[src/rtl/dmem_copy_engine_pkg.sv]
// Shared definitions for the data-memory copy/fill engine: FSM state
// encodings, command mode encodings and the word stride on the byte bus.
package dmem_copy_engine_pkg;

    typedef enum logic [1:0] {
        IDLE = 2'd0,
        RD   = 2'd1,
        WR   = 2'd2,
        DONE = 2'd3
    } state_t;

    localparam logic        MODE_COPY   = 1'b0;
    localparam logic        MODE_FILL   = 1'b1;
    localparam logic [15:0] WORD_STRIDE = 16'd2;

endpackage

[src/rtl/dmem_copy_engine.sv]
// Bus initiator that copies (src->dst) or fills (fill_value->dst) blocks of
// 16-bit words on the shared data-memory/IO bus. Strobes are combinational
// in bus_gnt so a stalled cycle never issues an access.
// Optional feature macro: DMEM_COPY_CHECKSUM_EN adds a running 16-bit sum
// of every granted write; without it checksum is tied to zero.
module dmem_copy_engine
    import dmem_copy_engine_pkg::*;
#(
    parameter int LEN_W = 8
) (
    input  logic             clock,
    input  logic             reset_n,
    input  logic             start,
    input  logic             mode,
    input  logic [15:0]      src_addr,
    input  logic [15:0]      dst_addr,
    input  logic [LEN_W-1:0] len,
    input  logic [15:0]      fill_value,
    input  logic             abort,
    output logic             busy,
    output logic             done,
    output logic             err,
    output logic [15:0]      checksum,
    output logic             bus_req,
    input  logic             bus_gnt,
    output logic [15:0]      mem_addr,
    output logic [15:0]      mem_wdata,
    output logic             mem_write,
    output logic             mem_read,
    input  logic [15:0]      mem_rdata
);

    state_t           state_reg, state_next;
    logic [15:0]      src_reg, src_next;
    logic [15:0]      dst_reg, dst_next;
    logic [15:0]      data_reg, data_next;
    logic [15:0]      fill_reg, fill_next;
    logic [LEN_W-1:0] rem_reg, rem_next;
    logic             mode_reg, mode_next;
    logic             err_reg, err_next;

    // State, pointers, count and data latches; all clear on reset.
    always_ff @(posedge clock or negedge reset_n) begin
        if (!reset_n) begin
            state_reg <= IDLE;
            src_reg   <= '0;
            dst_reg   <= '0;
            data_reg  <= '0;
            fill_reg  <= '0;
            rem_reg   <= '0;
            mode_reg  <= MODE_COPY;
            err_reg   <= 1'b0;
        end else begin
            state_reg <= state_next;
            src_reg   <= src_next;
            dst_reg   <= dst_next;
            data_reg  <= data_next;
            fill_reg  <= fill_next;
            rem_reg   <= rem_next;
            mode_reg  <= mode_next;
            err_reg   <= err_next;
        end
    end

    // Next-state logic and bus strobes; abort wins over a grant in RD/WR.
    always_comb begin
        state_next = state_reg;
        src_next   = src_reg;
        dst_next   = dst_reg;
        data_next  = data_reg;
        fill_next  = fill_reg;
        rem_next   = rem_reg;
        mode_next  = mode_reg;
        err_next   = err_reg;
        bus_req    = 1'b0;
        mem_read   = 1'b0;
        mem_write  = 1'b0;
        mem_addr   = '0;
        mem_wdata  = '0;
        busy       = (state_reg != IDLE);
        done       = (state_reg == DONE);
        err        = (state_reg == DONE) && err_reg;

        case (state_reg)
            IDLE: begin
                if (start) begin
                    if (((mode == MODE_COPY) && src_addr[0]) || dst_addr[0]) begin
                        state_next = DONE;
                        err_next   = 1'b1;
                    end else if (len == '0) begin
                        state_next = DONE;
                        err_next   = 1'b0;
                    end else begin
                        src_next   = src_addr;
                        dst_next   = dst_addr;
                        rem_next   = len;
                        fill_next  = fill_value;
                        mode_next  = mode;
                        err_next   = 1'b0;
                        state_next = (mode == MODE_FILL) ? WR : RD;
                    end
                end
            end
            RD: begin
                bus_req = 1'b1;
                if (abort) begin
                    state_next = DONE;
                    err_next   = 1'b1;
                end else if (bus_gnt) begin
                    mem_read   = 1'b1;
                    mem_addr   = src_reg;
                    data_next  = mem_rdata;
                    state_next = WR;
                end
            end
            WR: begin
                bus_req = 1'b1;
                if (abort) begin
                    state_next = DONE;
                    err_next   = 1'b1;
                end else if (bus_gnt) begin
                    mem_write = 1'b1;
                    mem_addr  = dst_reg;
                    mem_wdata = (mode_reg == MODE_FILL) ? fill_reg : data_reg;
                    src_next  = src_reg + WORD_STRIDE;
                    dst_next  = dst_reg + WORD_STRIDE;
                    rem_next  = rem_reg - LEN_W'(1);
                    if (rem_reg == LEN_W'(1)) begin
                        state_next = DONE;
                        err_next   = 1'b0;
                    end else begin
                        state_next = (mode_reg == MODE_FILL) ? WR : RD;
                    end
                end
            end
            DONE: begin
                state_next = IDLE;
            end
            default: begin
                state_next = IDLE;
            end
        endcase
    end

`ifdef DMEM_COPY_CHECKSUM_EN
    logic [15:0] sum_reg, sum_next;

    // Running sum: cleared by an accepted start, accumulates granted writes.
    always_comb begin
        sum_next = sum_reg;
        if ((state_reg == IDLE) && start) begin
            sum_next = '0;
        end else if (mem_write) begin
            sum_next = sum_reg + mem_wdata;
        end
    end

    // Checksum register; holds after DONE until the next accepted start.
    always_ff @(posedge clock or negedge reset_n) begin
        if (!reset_n) begin
            sum_reg <= '0;
        end else begin
            sum_reg <= sum_next;
        end
    end

    assign checksum = sum_reg;
`else
    assign checksum = '0;
`endif

endmodule

[config.mk]
export PLATFORM = ihp-sg13g2
export DESIGN_NAME = dmem_copy_engine
export DESIGN_NICKNAME = d
export VERILOG_FILES = /design/src/rtl/dmem_copy_engine_pkg.sv /design/src/rtl/dmem_copy_engine.sv
export SDC_FILE = /design/constraint.sdc
export NUM_CORES = 1
export LEC_CHECK = 0
export ABC_AREA = 1
export BUFFER_PORTS_ARGS = -buffer_cell sg13g2_buf_2
export CORE_ASPECT_RATIO = 2
export CORE_UTILIZATION = 45
export DETAILED_ROUTE_END_ITERATION = 16
export PLACE_DENSITY = 0.71
export SLEW_MARGIN = 10
export SYNTH_ARGS = -nofsm -noshare
export SYNTH_HDL_FRONTEND = slang
export SYNTH_SLANG_ARGS = --single-unit
[constraint.sdc]
create_clock -name clock -period 1.68 [get_ports clock]
set_input_delay 0.252 -clock clock [delete_from_list [all_inputs] [get_ports clock]]
set_output_delay 0.252 -clock clock [all_outputs]
set_load 0.05 [all_outputs]
==> results.md <==
- P_int: between 6 and 7 mW
- HP Class: in -> reg
- Reg2Reg Depth: 10
- Crit path kind: reg -> out
- Residual DRC: 0
- Setup Skew: 8.57 ps
- Worst EP arrival: ~1300 ps
- Failing checks: fanout limit
- Cell Area, Synth: between 0.007 and 0.008 sq mm
- Routed length on Metal2: 10100 microns
- Mapped Cells: 519
- CTS buffer count: 17
- Layout cell share with drive strength beyond 1: 0.246
- Area Growth Syn to Fin: 30.9%
- Sw frac: 0.299
- Filler Cell Count: a little over 900
- Initial antenna violation count: 0
- Sequential power share: 0.458
- Hold_ws: roughly 140 ps
- Avg Cell Area, Syn: ~15 sq um
- Min cycle time layout: 1580 ps
- CTS tree: done
- CP Launch Type: flip-flop
- Final nets: a little under 800
- Setup_tns: 0 ps
- Grt ovf: 0
- Required time worst endpoint: 1430 ps
- Vias in the first global route: ~4200
- Fmax: 0.633 GHz
- HPWL after DPL: ~15000 microns
- Comb pwr share: 0.313
- Root Buffer: buf_8
- Max-capacitance violation count: 0
- Slew headroom: 0.904
- Ys Warns: 1
- Routed vias/inst: between 5 and 6
- Max-fanout violation count: 1
- Global-route wire length before repair: 27900 microns
- Pin count of the biggest net entering global routing: 17
- CTS sink count: 76
- Cell Area, Placed: 0.00902 sq mm
- Worst Tran Pin Value: about 240 ps
- CP Max Fanout: 8
- Die span in x: between 100 and 150 microns
- Routed wire length on Metal3: about 7800 microns
- Post-synthesis sequential area ratio: 0.482
- Metal4 wire length: ~520 microns
- Synth unique cells: 26
- Antenna cells: 0
- Final instance area: 0.0101 sq mm
- DRT iter0 DRCs: 228
- Die Area: roughly 0.028 sq mm
- GRT Util Overall: 0.0908
- Placer Congestion: around 0.57
- DRT Pass-1 Iters: 4
- Post-Route WL: 18400 microns
- N_taps: 0
- Clock Power Share: 0.229
- PortBufs: around 120
- Status: finished with violations
- Commonest non-fill, non-tap cell in the layout: buf_2
- Worst-path clk slew: approximately 30 ps
- PD cells: about 870 mW/mm^2
- H-tree Lvls: 4
- Height of the die: roughly 220 microns
- Leakage power: 478 nW
- Clock tree buffer depth: 2
- Cell row count: 48
- Vias: roughly 4100
- Core area: 0.0167 sq mm
- Worst Hold Path Cells: 3
- Worst skew pair latency: around 300 ps
- Number of I/O pins: roughly 130
- Most frequent cells in the layout: 107 x buf_2, 99 x nand2_1, 75 x dfrbpq_1, 57 x inv_1, 56 x buf_1
- CP endpoint kind: primary output
- Sw power: around 2.6 mW
- Wire per inst: between 20 and 30 microns
- Setup violators final: 0
- Fin crit share: 0.940
- Final hold viol count: 0
- Initial core utilization: 0.462
- Detail Route Antenna Nets: 0
- Slew Viols, Final: 0
- VDD IR max: between 0.009 and 0.01 V
- Tot Pwr: 8.84 mW
- Synth Register Bits: 76
- Hold_buf cts: 0
[worst max-delay path: stages, from the launching register on]
cell and delay, ps:
dfrbpq_2 200, nor2_2 100, inv_4 40, nor2_2 80, inv_2 50, nor2_2 90
buf_8 100, inv_4 40, buf_8 80, o21ai_1 100, buf_4 150
[cell families after synthesis]
| kind of cell | share of synthesized area |
|---|---|
| AOI/OAI and AO/OA | 0.160 |
| xor gates and xnor gates | 0.00564 |
| buffers and inverters | 0.0841 |
| DFF | 0.482 |
| muxes | 0.0822 |
| other | 0.000939 |
| and+or+nand+nor | 0.186 |
[stage by stage]
stage / setup slack [ps] / cells / utilization
after floorplan: 186 / 534 / -
after global placement: 72.1 / 668 / 0.539
after detailed placement: 62.5 / 668 / 0.539
after CTS: 9.79 / 691 / 0.592
after global routing: -12.3 / 698 / 0.605
final: 100 / 698 / 0.605
[cell usage after synthesis]
library cell / number / area [sq um]
nand2_2: 4 / 43.5
dfrbpq_1: 76 / 3720
mux2_1: 35 / 635
nor2_2: 4 / 43.5
nor2b_1: 4 / 36.3
inv_1: 57 / 310
inv_4: 1 / 10.9
a21oi_1: 53 / 481
nor4_1: 4 / 43.5
nand2_1: 100 / 726
nand4_1: 6 / 65.3
nand3_1: 12 / 109
xor2_1: 1 / 14.5
o21ai_1: 53 / 481
nor2_1: 26 / 189
a22oi_1: 18 / 195
nand2b_1: 1 / 9.07
tielo: 1 / 7.26
xnor2_1: 2 / 29.0
and2_1: 3 / 27.2
nor3_2: 6 / 98.0
a21o_1: 6 / 76.2
buf_2: 5 / 45.4
nor3_1: 5 / 45.4
buf_4: 3 / 43.5
buf_1: 33 / 240
[power by group through the flow]
stage | Sequential (mW) | Combinational [mW] | Clock (mW)
finish | 4.05 | 2.77 | 2.02
detailed placement | 4.06 | 2.61 | 0
CTS | 4.04 | 2.67 | 2.05
global route | 4.11 | 3.06 | 2.11
floorplan | 3.93 | 1.94 | 0
global placement | 4.02 | 2.57 | 0
[routing by layer]
metal | track usage | part of all wire
Metal4 | 0.00444 | 0.028
Metal5 | 0 | 0
Metal2 | 0.236 | 0.55
Metal3 | 0.133 | 0.42
[layout make-up]
class | count | area [sq um] | area share
Clock buffer | 17 | 749 | 0.0741
Tie cell | 16 | 116 | 0.0115
Inverter | 58 | 336 | 0.0332
Sequential cell | 76 | 3720 | 0.368
Timing Repair Buffer | 184 | 1780 | 0.176
Clock inverter | 4 | 21.8 | 0.00215
Multi-Input combinational cell | 343 | 3380 | 0.335
[final timing paths]
| check | start | endpoint | slack, ps |
|---|---|---|---|
| min in group asynchronous | reset_n | dst_reg[10]$_DFFE_PN0P_ | 210 |
| setup / recovery | state_reg[0]$_DFFE_PN0P_ | mem_addr[0] | 100 |
| max in group asynchronous | reset_n | dst_reg[3]$_DFFE_PN0P_ | 990 |
| hold reg to reg | err_reg$_DFFE_PN0P_ | err_reg$_DFFE_PN0P_ | 290 |
| setup reg to reg | state_reg[0]$_DFFE_PN0P_ | dst_reg[13]$_DFFE_PN0P_ | 100 |
| hold / removal | src_addr[6] | src_reg[6]$_DFFE_PN0P_ | 140 |
[what timing repair did]
item / 4_1_cts / 5_1_grt
gates resized for setup: 23 / 27
setup buffers: 2 / 7
endpoints found under the setup margin: 33 / 29
pin swaps: 3 / 7
Power figures use the tool's default switching activity.
